File: config.mk
export PLATFORM = ihp-sg13g2
export DESIGN_NAME = flag_hazard_ctrl
export DESIGN_NICKNAME = d
export VERILOG_FILES = /design/src/rtl/flag_hazard_ctrl_pkg.sv /design/src/rtl/flag_pend_counter.sv /design/src/rtl/flag_hazard_ctrl.sv
export SDC_FILE = /design/constraint.sdc
export NUM_CORES = 1
export LEC_CHECK = 0
export ABC_AREA = 1
export BUFFER_PORTS_ARGS = -buffer_cell sg13g2_buf_4
export CAP_MARGIN = 10
export CELL_PAD_IN_SITES_DETAIL_PLACEMENT = 1
export CELL_PAD_IN_SITES_GLOBAL_PLACEMENT = 1
export CORE_AREA = 22 22 85 88
export DETAILED_ROUTE_END_ITERATION = 16
export DIE_AREA = 0 0 107 110
export MAX_ROUTING_LAYER = Metal4
export PLACE_DENSITY = 0.52
export SLEW_MARGIN = 15
export SYNTH_ARGS = -nofsm -noshare
export SYNTH_HDL_FRONTEND = slang
export SYNTH_SLANG_ARGS = --single-unit
File: constraint.sdc
create_clock -name clk -period 1.2 [get_ports clk]
set_clock_uncertainty 0.15 [all_clocks]
set_input_delay 0.36 -clock clk [delete_from_list [all_inputs] [get_ports clk]]
set_output_delay 0.36 -clock clk [all_outputs]
set_load 0.05 [all_outputs]
File: src/rtl/flag_hazard_ctrl_pkg.sv
// Shared processor constants for the flag hazard controller:
// default in-flight depth and the carry/zero flag indices.
package flag_hazard_ctrl_pkg;

  // Un-retired writers per flag: one each in EX, MEM and WB
  localparam int MAX_INFLIGHT_DEF = 3;

  // Flag indices used for the per-flag vectors in the controller
  typedef enum logic [0:0] {
    FLAG_C = 1'b0,
    FLAG_Z = 1'b1
  } flag_idx_e;

  localparam int NUM_FLAGS = 2;

  // Counter width needed to hold the values 0..max_inflight
  function automatic int pend_width(input int max_inflight);
    return $clog2(max_inflight + 1);
  endfunction

endpackage

File: src/rtl/flag_pend_counter.sv
// Counts the in-flight writers of one condition flag.
// A clear overrides everything. A simultaneous increment and decrement
// leaves the count unchanged. An illegal step (decrement at zero or
// increment at the limit) holds the count and raises err for one cycle.
module flag_pend_counter
  import flag_hazard_ctrl_pkg::*;
#(
  parameter int MAX = MAX_INFLIGHT_DEF,
  parameter int CW  = pend_width(MAX_INFLIGHT_DEF)
) (
  input  logic          clk,
  input  logic          rst,
  input  logic          inc,
  input  logic          dec,
  input  logic          clr,
  output logic [CW-1:0] count,
  output logic          full,
  output logic          empty,
  output logic          err
);

  localparam logic [CW-1:0] MAX_CNT = CW'(MAX);
  localparam logic [CW-1:0] ONE     = CW'(1);

  logic [CW-1:0] count_q;
  logic [CW-1:0] count_d;

  assign count = count_q;
  assign full  = (count_q == MAX_CNT);
  assign empty = (count_q == '0);

  // A retire with nothing pending is an underflow even during a flush,
  // because WB is older than the flush point.
  assign err = (dec & ~inc & empty) | (~clr & inc & ~dec & full);

  // Next-count selection: clear, then +1 / -1, saturating at both ends
  always_comb begin
    count_d = count_q;
    if (clr) begin
      count_d = '0;
    end else if (inc && !dec) begin
      if (!full) count_d = count_q + ONE;
    end else if (dec && !inc) begin
      if (!empty) count_d = count_q - ONE;
    end
  end

  // Count register, cleared asynchronously by the active-low reset
  always_ff @(posedge clk or negedge rst) begin
    if (!rst) count_q <= '0;
    else      count_q <= count_d;
  end

endmodule

File: src/rtl/flag_hazard_ctrl.sv
// Carry/zero flag hazard controller: stalls decode while a flag it reads
// has un-retired writers (or its writer tracking is full), forwards WB
// flag writes to the flag register and keeps a sticky error bit.
module flag_hazard_ctrl
  import flag_hazard_ctrl_pkg::*;
#(
  parameter int MAX_INFLIGHT = MAX_INFLIGHT_DEF,
  localparam int CW = $clog2(MAX_INFLIGHT + 1)
) (
  input  logic          clk,
  input  logic          rst,
  input  logic          id_valid,
  input  logic          id_rd_c,
  input  logic          id_rd_z,
  input  logic          id_wr_c,
  input  logic          id_wr_z,
  output logic          id_stall,
  input  logic          flush,
  input  logic          wb_valid,
  input  logic          wb_wr_c,
  input  logic          wb_wr_z,
  input  logic          wb_carry,
  input  logic          wb_zero,
  output logic          carry_wr,
  output logic          zero_wr,
  output logic          carry_in,
  output logic          zero_in,
  output logic [CW-1:0] pend_c,
  output logic [CW-1:0] pend_z,
  output logic          err
);

  logic [NUM_FLAGS-1:0] rd_vec;
  logic [NUM_FLAGS-1:0] wr_vec;
  logic [NUM_FLAGS-1:0] retire_vec;
  logic [NUM_FLAGS-1:0] full_vec;
  logic [NUM_FLAGS-1:0] empty_vec;
  logic [NUM_FLAGS-1:0] err_vec;
  logic [NUM_FLAGS-1:0] stall_vec;
  logic [CW-1:0]        count_arr [NUM_FLAGS];
  logic                 issue;
  logic                 err_q;
  logic                 err_d;

  assign rd_vec[FLAG_C]     = id_rd_c;
  assign rd_vec[FLAG_Z]     = id_rd_z;
  assign wr_vec[FLAG_C]     = id_wr_c;
  assign wr_vec[FLAG_Z]     = id_wr_z;
  assign retire_vec[FLAG_C] = wb_valid & wb_wr_c;
  assign retire_vec[FLAG_Z] = wb_valid & wb_wr_z;

  // A full tracker only blocks a new writer if no slot frees up this cycle
  assign id_stall = id_valid & (|stall_vec);
  assign issue    = id_valid & ~id_stall & ~flush;

  // WB is older than any flush, so retiring writes always reach the register
  assign carry_wr = retire_vec[FLAG_C];
  assign zero_wr  = retire_vec[FLAG_Z];
  assign carry_in = wb_carry;
  assign zero_in  = wb_zero;

  assign pend_c = count_arr[FLAG_C];
  assign pend_z = count_arr[FLAG_Z];
  assign err    = err_q;

  genvar gi;
  generate
    for (gi = 0; gi < NUM_FLAGS; gi++) begin : g_flag
      assign stall_vec[gi] = (rd_vec[gi] & ~empty_vec[gi]) |
                             (wr_vec[gi] & full_vec[gi] & ~retire_vec[gi]);

      flag_pend_counter #(
        .MAX (MAX_INFLIGHT),
        .CW  (CW)
      ) u_cnt (
        .clk   (clk),
        .rst   (rst),
        .inc   (issue & wr_vec[gi]),
        .dec   (retire_vec[gi]),
        .clr   (flush),
        .count (count_arr[gi]),
        .full  (full_vec[gi]),
        .empty (empty_vec[gi]),
        .err   (err_vec[gi])
      );
    end
  endgenerate

  // Error accumulates any counter misuse until the next reset
  always_comb begin
    err_d = err_q | (|err_vec);
  end

  // Sticky error register
  always_ff @(posedge clk or negedge rst) begin
    if (!rst) err_q <= 1'b0;
    else      err_q <= err_d;
  end

endmodule

Yosys cells after proc, flatten, opt, wreduce, memory -nomap -nowiden
Index checks and enable logic that the tools add are counted.
- output and inout port bits: 10
- input bits: 13
- word-level logic and storage cells: 75
- bits in registers: 5
- reduce and logical (&&, ||, !) cells: 16
- add/subtract/negate cells: 4
- mux-type cells: 10
- eq/ne operators: 6
- bitwise operators: 36
- operators with widths (operator ; number):
    bitwise AND 1 bit ; 23
    two-way mux 2 bit ; 10
    inequality test 3 bit (second input constant) ; 4
    inverter 1 bit ; 8
    AND reduction 3 bit ; 2
    nonzero test 3 bit ; 2
    bitwise OR 1 bit ; 5
    adder 2 x 1 -> 2 bit (second input constant) ; 2
    == test 2 bit (second input constant) ; 2
    logical AND 1 bit ; 4
    logical NOT 1 bit ; 4
    logical NOT 2 bit ; 2
    OR reduction 2 bit ; 2
    subtractor 2 x 1 -> 2 bit (second input constant) ; 2

Depth between registers and ports, before layout
Gate-level depths: netlist (run 1).
- depth after elaboration: 16
- gate-level depth with buffers: 10
- gate-level depth less buffers: 10

Hierarchy
Synthesis (run 1) repeated with hierarchy kept, for this count alone.
- cell total of the unflattened synthesis: 86
- area total of the unflattened synthesis: 909.0 um^2
- modules (own cells, without submodules) (module ; sequential area each (um^2) ; area an instance (um^2) ; instances ; cells each):
    flag_pend_counter ; 98.0 ; 339.3 ; 2 ; 30
    flag_hazard_ctrl ; 49.0 ; 230.4 ; 1 ; 26

Least setup slack after synthesis (run 1)
No wires, ideal clock.
- kind: reg-to-output
- start point: register g_flag[0].u_cnt.count_q[0]
- end point: output port id_stall
- arrival: 0.880 ns
- path slack: -0.190 ns
- stages on the path, launching flop included: 6
- path buffers: 0
- data required time: 0.690 ns
- cell sequence: dfrbpq_1 > nand2_1 > nor2_1 > nand2_1 > nand3_1 > and2_1
- longest elaborated chain between the ends: 6
- elaborated cells between the ends (all ways): 9
- those cells by class: eq/ne (1); bitwise (6); reduce/logical (2)
- RTL lines (item ; line ; source):
    start, declared ; flag_pend_counter.sv:25 ; logic [CW-1:0] count_q;
    start signal, assigned ; flag_pend_counter.sv:51 ; else count_q <= count_d;
    == test 2 bit / logical NOT 2 bit (equally long branches) ; flag_pend_counter.sv:29, flag_pend_counter.sv:30 ;
    bitwise AND 1 bit / inverter 1 bit (equally long branches) ; flag_hazard_ctrl.sv:70, flag_hazard_ctrl.sv:69 ;
    bitwise AND 1 bit, on equally long branches ; flag_hazard_ctrl.sv:70, flag_hazard_ctrl.sv:69 ;
    bitwise OR 1 bit (*) ; flag_hazard_ctrl.sv:69 ; assign stall_vec[gi] = (rd_vec[gi] & ~empty_vec[gi]) |
    OR reduction 2 bit (*) ; flag_hazard_ctrl.sv:53 ; assign id_stall = id_valid & (|stall_vec);
    bitwise AND 1 bit (*) ; flag_hazard_ctrl.sv:53 ;
    end, declared ; flag_hazard_ctrl.sv:17 ; output logic id_stall,
Mark *: on every way between the ends. The rest lies on a longest branch, timed or not.

Final worst setup path (run 1)
- start point: input port id_rd_z
- end point: output port id_stall
- longest elaborated chain between the ends: 4
- RTL lines (item ; line ; source):
    start, declared ; flag_hazard_ctrl.sv:14 ; input logic id_rd_z,
    bitwise AND 1 bit ; flag_hazard_ctrl.sv:69 ;
    bitwise OR 1 bit ; flag_hazard_ctrl.sv:69 ;
    OR reduction 2 bit ; flag_hazard_ctrl.sv:53 ;
    bitwise AND 1 bit ; flag_hazard_ctrl.sv:53 ;
Every way passes these cells.

==> results_dict.tcl, run 1 <==
set metrics [dict create \
    status "complete, but fails checks" \
    violations "negative setup slack" \
    synth_top_area_share_pct 32.8 \
    drv_cap 0 \
    grt_antenna_before_repair 0 \
    gr-total-overflow 0 \
    final_common_cell "buf_1" \
    first_iter_violations 25 \
    finalWorstSetupSlack_ns -0.156 \
    final_cell_mix "buf_1 (21), nand2_1 (14), buf_4 (10), nand3_1 (9)" \
    cp-start-kind "primary input" \
    grt_pass1_wl_um 3560 \
    htreeDepth 1 \
    synth.net_count 80 \
    die-area_sq_um 11800 \
    tightest_slew_ns 0.160 \
    arrival_ns 0.85 \
    port_buffers 18 \
    power_density_nw_per_um2 383 \
    peakVddDrop_mv 4.42 \
    cellLeakagePower_nw 160 \
    cp_data_required_time_ns 0.69 \
    drc 0 \
    yosys_register_bits 5 \
    end_kind "output pin" \
    cp_slowest_cell "and2_2" \
    fin_crit_sh_pct 113 \
    n_antenna_cell 0 \
    numCtsBuffers 3 \
    min_period_ns 1.36 \
    die_y_um 110 \
    wire_per_inst_um 21.1 \
    numClockSinks 5 \
    synth.area.top_cells "dfrbpq_1 (33%), nand2_1 (18%), nand3_1 (11%), nor2_1 (6.8%), inv_1 (5.8%)" \
    synthCells 67 \
    fmaxAchievable_ghz 0.737 \
    place_area_sq_um 1180 \
    max_stage_delay_ns 0.12 \
    yosysSeqAreaShare_pct 32.8 \
    ios 23 \
    slew_headroom_pct 93.6 \
    dp_hpwl_um 1900 \
    vias 543 \
    rsz0062_at_grt "true" \
    ys.warnings.count 1 \
    grt.total_usage_pct 3.93 \
    core_sq_um 4040 \
    critPathMaxFanout 2 \
    critical-path-top-delay-family "simple AND/OR/NAND/NOR gates" \
    syn-cell-area_sq_um 748 \
    drive_gt1_share_pct 45.6 \
    die_w_um 107 \
    hp-class "flop to flop" \
    routed_via_density 4.76 \
    area.growth.synth_to_final_pct 97.3 \
    final_nets 128 \
    cts.clk_slew.worst_paths_ns 0.03 \
    drt-total-wl_um 2410 \
    cts_tree "done" \
    drv_fanout 0 \
    final_max_slew_viol_count 0 \
    cts_buffer_depth 2 \
    ant_nets 0 \
    setup_viol 7 \
    critical_path_class "primary input to output pin" \
    taps 0 \
    clk_latency_ns 0.14 \
    hold_viol 0 \
    synth_largest_area_cell "dfrbpq_1" \
    path_buf_inv 2 \
    drt_first_pass_iters 4 \
    grt_max_degree 7 \
    stdcell_count 114 \
    cp_cell_sequence "buf_16, nor2b_2, nor2_2, nand3_1, and2_2, buf_8" \
    row_count 17 \
    initial_core_util_pct 18.5 \
    final_area_sq_um 1480 \
    post_synth_num_cell_types 15 \
    synth_area_per_cell_sq_um 11.2 \
    cts.root.buffer_cell "buf_2" \
    dp.cells 105 \
    gp_congestion 0.577 \
    grt_pass1_vias 584 \
]
==> per-stage QoR <==
| stage | util, % | hold slack [ns] | total power, mW | TNS (ns) | setup slack [ns] |
|---|---|---|---|---|---|
| finish | 36.5 | 0.176 | 0.565 | -0.578 | -0.156 |
| global route | 36.5 | 0.198 | 0.596 | -1.05 | -0.205 |
| CTS | 31.7 | 0.185 | 0.535 | -0.472 | -0.138 |
| detailed placement | 29.1 | 0.156 | 0.428 | -1.52 | -0.260 |
| global placement | 29.1 | 0.155 | 0.426 | -1.49 | -0.247 |
| floorplan | - | 0.235 | 0.347 | -0.240 | -0.0991 |
==> layer usage <==
layer | vias to the layer above | track usage, % | wire length (um)
Metal3 | 2 | 4.43 | 922
Metal1 | 306 | - | -
Metal4 | 0 | 0.0408 | 3
Metal5 | - | - | 0
Metal2 | 235 | 7.19 | 1480
==> layout make-up <==
type                    count  area (sq um)
repair buffers             45           635
fillers                   314          2570
multi-input cells          52           494
clock buffers               3          27.2
inverters                   8          61.7
clock inverters             1          5.44
flip-flops and latches      5           252
==> flip-flops by register name, summed over array words and instances, names as in the netlist <==
name and count:
err 1, g_flag.u_cnt.count 4
==> Yosys cell counts <==
cell type / n
dfrbpq_1: 5
nor3_1: 1
nor2_2: 2
nand2_1: 19
nor2_1: 7
a21oi_1: 3
nor2b_2: 1
nand3b_1: 2
nand2b_1: 1
and2_1: 2
nand3_1: 9
nor2b_1: 4
inv_1: 8
a21oi_2: 1
buf_1: 2
==> worst paths after layout <==
check                                               from                        to  slack, ns  cells past startpoint
worst max-delay path                             id_rd_z                  id_stall      -0.16                      6
worst min-delay path                                 err                       err       0.18                      1
worst max register to register  g_flag[1].u_cnt.count[0]  g_flag[0].u_cnt.count[1]      -0.06                     11
worst min register to register                       err                       err       0.18                      1
max in group asynchronous                            rst                       err       0.61                      1
min in group asynchronous                            rst  g_flag[1].u_cnt.count[0]       0.26                      1
==> where the power goes <==
| part | switching [mW] | internal (mW) | total, mW |
|---|---|---|---|
| sequential | 0.00783 | 0.241 | 0.248 |
| clock | 0.0396 | 0.0514 | 0.0912 |
| combinational | 0.109 | 0.117 | 0.225 |
| total | 0.156 | 0.409 | 0.565 |
==> kinds of logic after synthesis <==
kind of cell / synth area share (%)
flops: 32.8
compound gates: 5.58
simple gates: 53.9
buf+inv: 7.77
==> timing repair <==
item,in CTS,in global routing
gates resized for setup,15,17
setup endpoints to repair,8,8
pin swaps,3,7
hold endpoints to repair,0,0
setup buffers,0,6
hold buffers,0,0
No activity file was read; power rests on OpenSTA's default activity.
==> run 2: changes to the inputs <==
==> constraint.sdc (replaced) <==
create_clock -name clk -period 1.2 [get_ports clk]
set_clock_uncertainty 0.15 [all_clocks]
set_input_delay 0.06 -clock clk [delete_from_list [all_inputs] [get_ports clk]]
set_output_delay 0.06 -clock clk [all_outputs]
set_load 0.05 [all_outputs]
==> run 2 against run 1 <==
  * The flow still finishes with violations (negative setup slack)
  * Clock power rose by 3.8%
  * Count of clock-buffer cells in the layout did not move
  * Largest power group unchanged
  * Highest routed layer unchanged
  * Setup slack improved by 0.13 ns
  * Non-clock buffer count fell by 12
  * Routed wire length fell by 8.1%
==> results_dict.tcl, run 2 (same netlist as run 1, synthesis figures left out) <==
set metrics [dict create \
    status "complete, but fails checks" \
    violations "negative setup slack" \
    gr-total-overflow 0 \
    metal2_length_um 1230 \
    drv_fanout 0 \
    power.total_mw 0.526 \
    drv_cap 0 \
    taps 0 \
    drt-total-wl_um 2210 \
    cts.clk_slew.worst_paths_ns 0.04 \
    end_kind "flop" \
    tightest_slew_ns 0.229 \
    critical_path_class "flop to flop" \
    fin_crit_sh_pct 102 \
    gp_congestion 0.577 \
    core_sq_um 4040 \
    grt_antenna_before_repair 0 \
    area.growth.synth_to_final_pct 59.0 \
    port_buffers 18 \
    final_common_cell "buf_4" \
    grt.total_usage_pct 3.92 \
    cts_tree "done" \
    hold_viol 0 \
    die-area_sq_um 11800 \
    cts.root.buffer_cell "buf_2" \
    cts_buffer_depth 2 \
    largest_reg_flops 4 \
    n_antenna_cell 0 \
    first_iter_violations 35 \
    hp-class "primary input to flop" \
    dp_hpwl_um 1760 \
    ios 23 \
    vias 495 \
    grt_pass1_vias 554 \
    fillers 322 \
    htreeDepth 1 \
    fmaxAchievable_ghz 0.813 \
    clk_latency_ns 0.14 \
    rsz0062_at_grt "true" \
    min_period_ns 1.23 \
    initial_core_util_pct 18.5 \
    peakVddDrop_mv 2.84 \
    dr_wl_metal4_um 4 \
    stdcell_count 102 \
    power_density_nw_per_um2 442 \
    critPathMaxFanout 4 \
    hold_ws_ns 0.0131 \
    final_area_sq_um 1190 \
    final_cell_mix "buf_4 (18), nand2_1 (16), buf_1 (12), inv_1 (9), nand3_1 (9)" \
    slew_headroom_pct 90.9 \
    drive_gt1_share_pct 32.4 \
    routed_via_density 4.85 \
    cellLeakagePower_nw 173 \
    grt_max_degree 8 \
    numClockSinks 5 \
    place_area_sq_um 1060 \
    grt_pass1_wl_um 3520 \
    finalWorstSetupSlack_ns -0.0296 \
    ant_nets 0 \
    dp.cells 91 \
    cp_data_required_time_ns 1.08 \
    final_max_slew_viol_count 0 \
    place_ws_ns -0.00319 \
    die_y_um 110 \
    wire_per_inst_um 21.7 \
    drc 0 \
    numCtsBuffers 3 \
    routed-wl-metal3_um 973 \
    die_w_um 107 \
    arrival_ns 1.11 \
    row_count 17 \
    drt_first_pass_iters 4 \
    cp-start-kind "flop" \
    setup_viol 4 \
    final_nets 116 \
]
[run 2: cell types whose count changed in the layout (fill, tap and decap cells not counted), moves of 4 or more]
cell | before | now
buf_1 | 21 | 12
buf_4 | 10 | 18
buf_8 | 7 | 0
buf_2 | 7 | 3
inv_1 | 5 | 9
[run 2: where the power goes]
part	switching, mW	total (mW)	internal [mW]
combinational	0.101	0.182	0.0803
clock	0.0431	0.0947	0.0515
sequential	0.00839	0.249	0.241
[run 2: layout make-up]
type	count	area (sq um)	area share, %
multi-input cells	52	463	38.9
repair buffers	33	397	33.4
clock buffers	3	27.2	2.29
flip-flops and latches	5	252	21.2
inverters	8	43.5	3.66
clock inverters	1	5.44	0.458
[run 2: routing by layer]
layer | global-route usage (%) | vias up | share of wire, %
Metal3 | 4.46 | 2 | 44
Metal1 | - | 282 | -
Metal2 | 7.15 | 211 | 56
Metal5 | - | - | 0
Metal4 | 0 | 0 | 0.18
[run 2: path summary, 6_finish.rpt]
check	depth (start not counted)	from	slack, ns	endpoint
worst max-delay path	10	g_flag[1].u_cnt.count[1]	-0.03	g_flag[1].u_cnt.count[1]
min in group asynchronous	2	rst	0.33	g_flag[1].u_cnt.count[1]
worst max register to register	10	g_flag[1].u_cnt.count[1]	-0.03	g_flag[1].u_cnt.count[1]
max in group asynchronous	2	rst	0.55	g_flag[0].u_cnt.count[0]
worst min-delay path	4	flush	0.01	g_flag[0].u_cnt.count[0]
worst min register to register	1	err	0.17	err
[run 2: what timing repair did]
item | CTS | global route
setup buffers | 1 | 3
hold buffers | 3 | 0
pin swaps | 0 | 5
endpoints found under the hold margin | 7 | 0
setup endpoints to repair | 4 | 6
gates resized for setup | 1 | 3
[run 2: critical path, cell delays in order (launching register included)]
cell,delay [ns]
dfrbpq_2,0.20
nor2_2,0.07
nor2b_1,0.04
nor2_1,0.06
nand3_1,0.15
nor2b_2,0.11
and2_1,0.12
nor2_1,0.04
nor2b_1,0.06
nand2b_1,0.08
nand2_1,0.04
[run 2: stage by stage]
| stage | util, % | setup TNS [ns] |
|---|---|---|
| 2_1_floorplan | - | 0 |
| 3_3_place_gp | 26.2 | -0.0159 |
| 3_5_place_dp | 26.2 | -0.00319 |
| 4_1_cts | 28.6 | -0.000335 |
| 5_1_grt | 29.4 | -0.821 |
| 6_report | 29.4 | -0.0711 |
==> run 3: changes to the inputs <==
ABC_AREA = not set   (was 1)
PLACE_DENSITY = 0.48   (was 0.52)
==> run 3 against run 2 <==
  * The flow still finishes with violations (negative setup slack)
  * Maximum frequency down 5.4%
  * Via count increased by 4.4%
  * Die area is the same
  * Clock power down 1%
  * Sequential power decreased by 7%
  * Critical endpoint is now g_flag[1].u_cnt.count[0]
  * Total power down 14%
  * Global-route usage grew 0.35 points
==> results_dict.tcl, run 3 <==
set metrics [dict create \
    grt_pass1_vias 561 \
    grt.total_usage_pct 4.27 \
    peakVddDrop_mv 1.61 \
    gr-total-overflow 0 \
    metal2_length_um 1440 \
    ios 23 \
    grt_max_degree 6 \
    p_switching_mw 0.110 \
    yosysMostFrequentCell "o21ai_1" \
    dp.cells 81 \
    cts.root.buffer_cell "buf_2" \
    end_kind "flop" \
    drv_fanout 0 \
    tightest_slew_ns 0.225 \
    routed-wl-metal3_um 1080 \
    drt_first_pass_iters 4 \
    place_area_sq_um 1050 \
    synth_flop_cell "dfrbpq_1" \
    drv_cap 0 \
    place_ws_ns -0.0103 \
    synth_largest_area_cell "dfrbpq_1" \
    synth.area.top_cells "dfrbpq_1 (35%), o21ai_1 (7.8%), nand2_1 (5.2%), nor3_1 (5.2%), a221oi_1 (4.2%)" \
    violations "negative setup slack" \
    fillers 315 \
    rsz0062_at_grt "true" \
    numClockSinks 5 \
    max_stage_delay_ns 0.19 \
    taps 0 \
    synth_area_per_cell_sq_um 13.4 \
    wire_per_inst_um 26.3 \
    cp_slowest_cell "dfrbpq_2" \
    cp-start-kind "flop" \
    arrival_ns 1.16 \
    power_frac_seq_pct 50.8 \
    yosysSeqAreaShare_pct 35.1 \
    cts.clk_slew.worst_paths_ns 0.04 \
    critical_path_class "flop to flop" \
    cts_tree "done" \
    finalWorstSetupSlack_ns -0.100 \
    post_synth_num_cell_types 21 \
    drt-total-wl_um 2530 \
    initial_core_util_pct 17.3 \
    final_cell_mix "buf_4 (18), buf_1 (14), dlygate4sd3_1 (7), o21ai_1 (6), buf_2 (6)" \
    fin_crit_sh_pct 108 \
    area.growth.synth_to_final_pct 79.5 \
    final_area_sq_um 1250 \
    htreeDepth 1 \
    vias 517 \
    numCtsBuffers 3 \
    ys_top_cells_by_count "o21ai_1 (6), dfrbpq_1 (5), nand2_1 (5)" \
    ant_nets 0 \
    clk_latency_ns 0.14 \
    grt_pass1_wl_um 3800 \
    grt_antenna_before_repair 0 \
    die_y_um 110 \
    row_count 17 \
    pwr-share-clk_pct 20.6 \
    first_iter_violations 9 \
    swShare_pct 24.3 \
    synth_top_area_share_pct 35.1 \
    yosys_register_bits 5 \
    cp_cell_sequence "o21ai_1, nand2_2, buf_1, or3_1, a21o_1, a221oi_1" \
    drive_gt1_share_pct 36.5 \
    synth.net_count 65 \
    routed_via_density 5.39 \
    critPathMaxFanout 4 \
    gp_congestion 0.561 \
    post-route-util_pct 31.0 \
    stdcell_count 96 \
    hold_viol 0 \
    min_period_ns 1.30 \
    die_w_um 107 \
    power_density_nw_per_um2 362 \
    cts_buffer_depth 2 \
    hp-class "primary input to flop" \
    core_sq_um 4040 \
    cp_data_required_time_ns 1.06 \
    syn-cell-area_sq_um 699 \
    synthCells 52 \
    setup_viol 6 \
    final_max_slew_viol_count 0 \
    dp_hpwl_um 1900 \
    status "complete, but fails checks" \
    ys.warnings.count 1 \
    n_antenna_cell 0 \
    largest_reg_flops 4 \
    dr_wl_metal4_um 6 \
    final_common_cell "buf_4" \
    final_nets 110 \
    cellLeakagePower_nw 173 \
    port_buffers 18 \
    slew_headroom_pct 91.0 \
    p_comb_share_pct 28.5 \
    intPower_mw 0.344 \
    die-area_sq_um 11800 \
    drc 0 \
    fmaxAchievable_ghz 0.769 \
]
==> run 3: cell types whose count changed after synthesis, moves of 3 or more <==
| cell | previous run | this run |
|---|---|---|
| nor2_1 | 7 | 4 |
| nand3_1 | 9 | 2 |
| inv_1 | 8 | 2 |
| nand2_1 | 19 | 5 |
| nor3_1 | 1 | 4 |
| o21ai_1 | 0 | 6 |
==> run 3: power by group through the flow <==
stage                     logic [mW]  clock network, mW  registers [mW]
after floorplan               0.0452                  0           0.244
after global placement         0.101                  0           0.233
after detailed placement       0.101                  0           0.234
after CTS                      0.123             0.0965           0.231
after global routing           0.139              0.106           0.231
final                          0.130             0.0938           0.231
==> run 3: kinds of logic (layout without fill, tap and decap cells) <==
family	Yosys count	in the layout	share of synthesized area (%)
flops	5	5	35.1
compound gates	13	13	19.5
simple gates	30	30	41.8
buf+inv	4	48	3.64
==> run 3: timing repair <==
item,in CTS,in global routing
setup endpoints to repair,3,6
setup buffers,2,2
endpoints found under the hold margin,10,1
gates resized for setup,1,5
hold buffers,6,1
pin swaps,6,8
==> run 3: path summary, 6_finish.rpt <==
path / start / to / slack, ns / depth (start not counted)
setup / recovery: g_flag[0].u_cnt.count[1] / g_flag[1].u_cnt.count[0] / -0.10 / 6
hold / removal: wb_valid / err / 0.04 / 5
setup reg to reg: g_flag[0].u_cnt.count[1] / g_flag[1].u_cnt.count[0] / -0.10 / 6
hold reg to reg: err / err / 0.17 / 2
max in group asynchronous: rst / g_flag[0].u_cnt.count[0] / 0.54 / 2
min in group asynchronous: rst / g_flag[1].u_cnt.count[0] / 0.34 / 2
==> run 3: worst max-delay path, delay by kind of cell (launching register included) <==
| kind | cells | cell delay (ns) |
|---|---|---|
| compound gates | 3 | 0.45 |
| buf+inv | 1 | 0.10 |
| simple gates | 2 | 0.26 |
| flops | 1 | 0.19 |
==> run 3: stage by stage <==
step | setup TNS, ns | hold WS (ns) | total power [mW]
5_1_grt | -0.682 | 0.0737 | 0.476
6_report | -0.343 | 0.0412 | 0.454
3_5_place_dp | -0.0103 | -0.0298 | 0.334
4_1_cts | -0.0578 | 0.00128 | 0.450
3_3_place_gp | 0 | -0.0298 | 0.334
2_1_floorplan | -0.00773 | -0.0373 | 0.289
==> run 3: final cells by class <==
type                    instances  area, sq um  share of cell area (%)
clock buffers                   3         27.2                    2.17
repair buffers                 42          504                    40.2
clock inverters                 1         5.44                   0.434
multi-input cells              43          454                    36.2
flip-flops and latches          5          252                    20.1
inverters                       2         10.9                   0.868
==> run 3: metal layers <==
layer	global-route usage [%]	part of all wire (%)	up-vias
Metal1	-	-	280
Metal2	7.68	57	235
Metal3	4.94	43	2
Metal4	0	0.24	0
Metal5	-	0	-
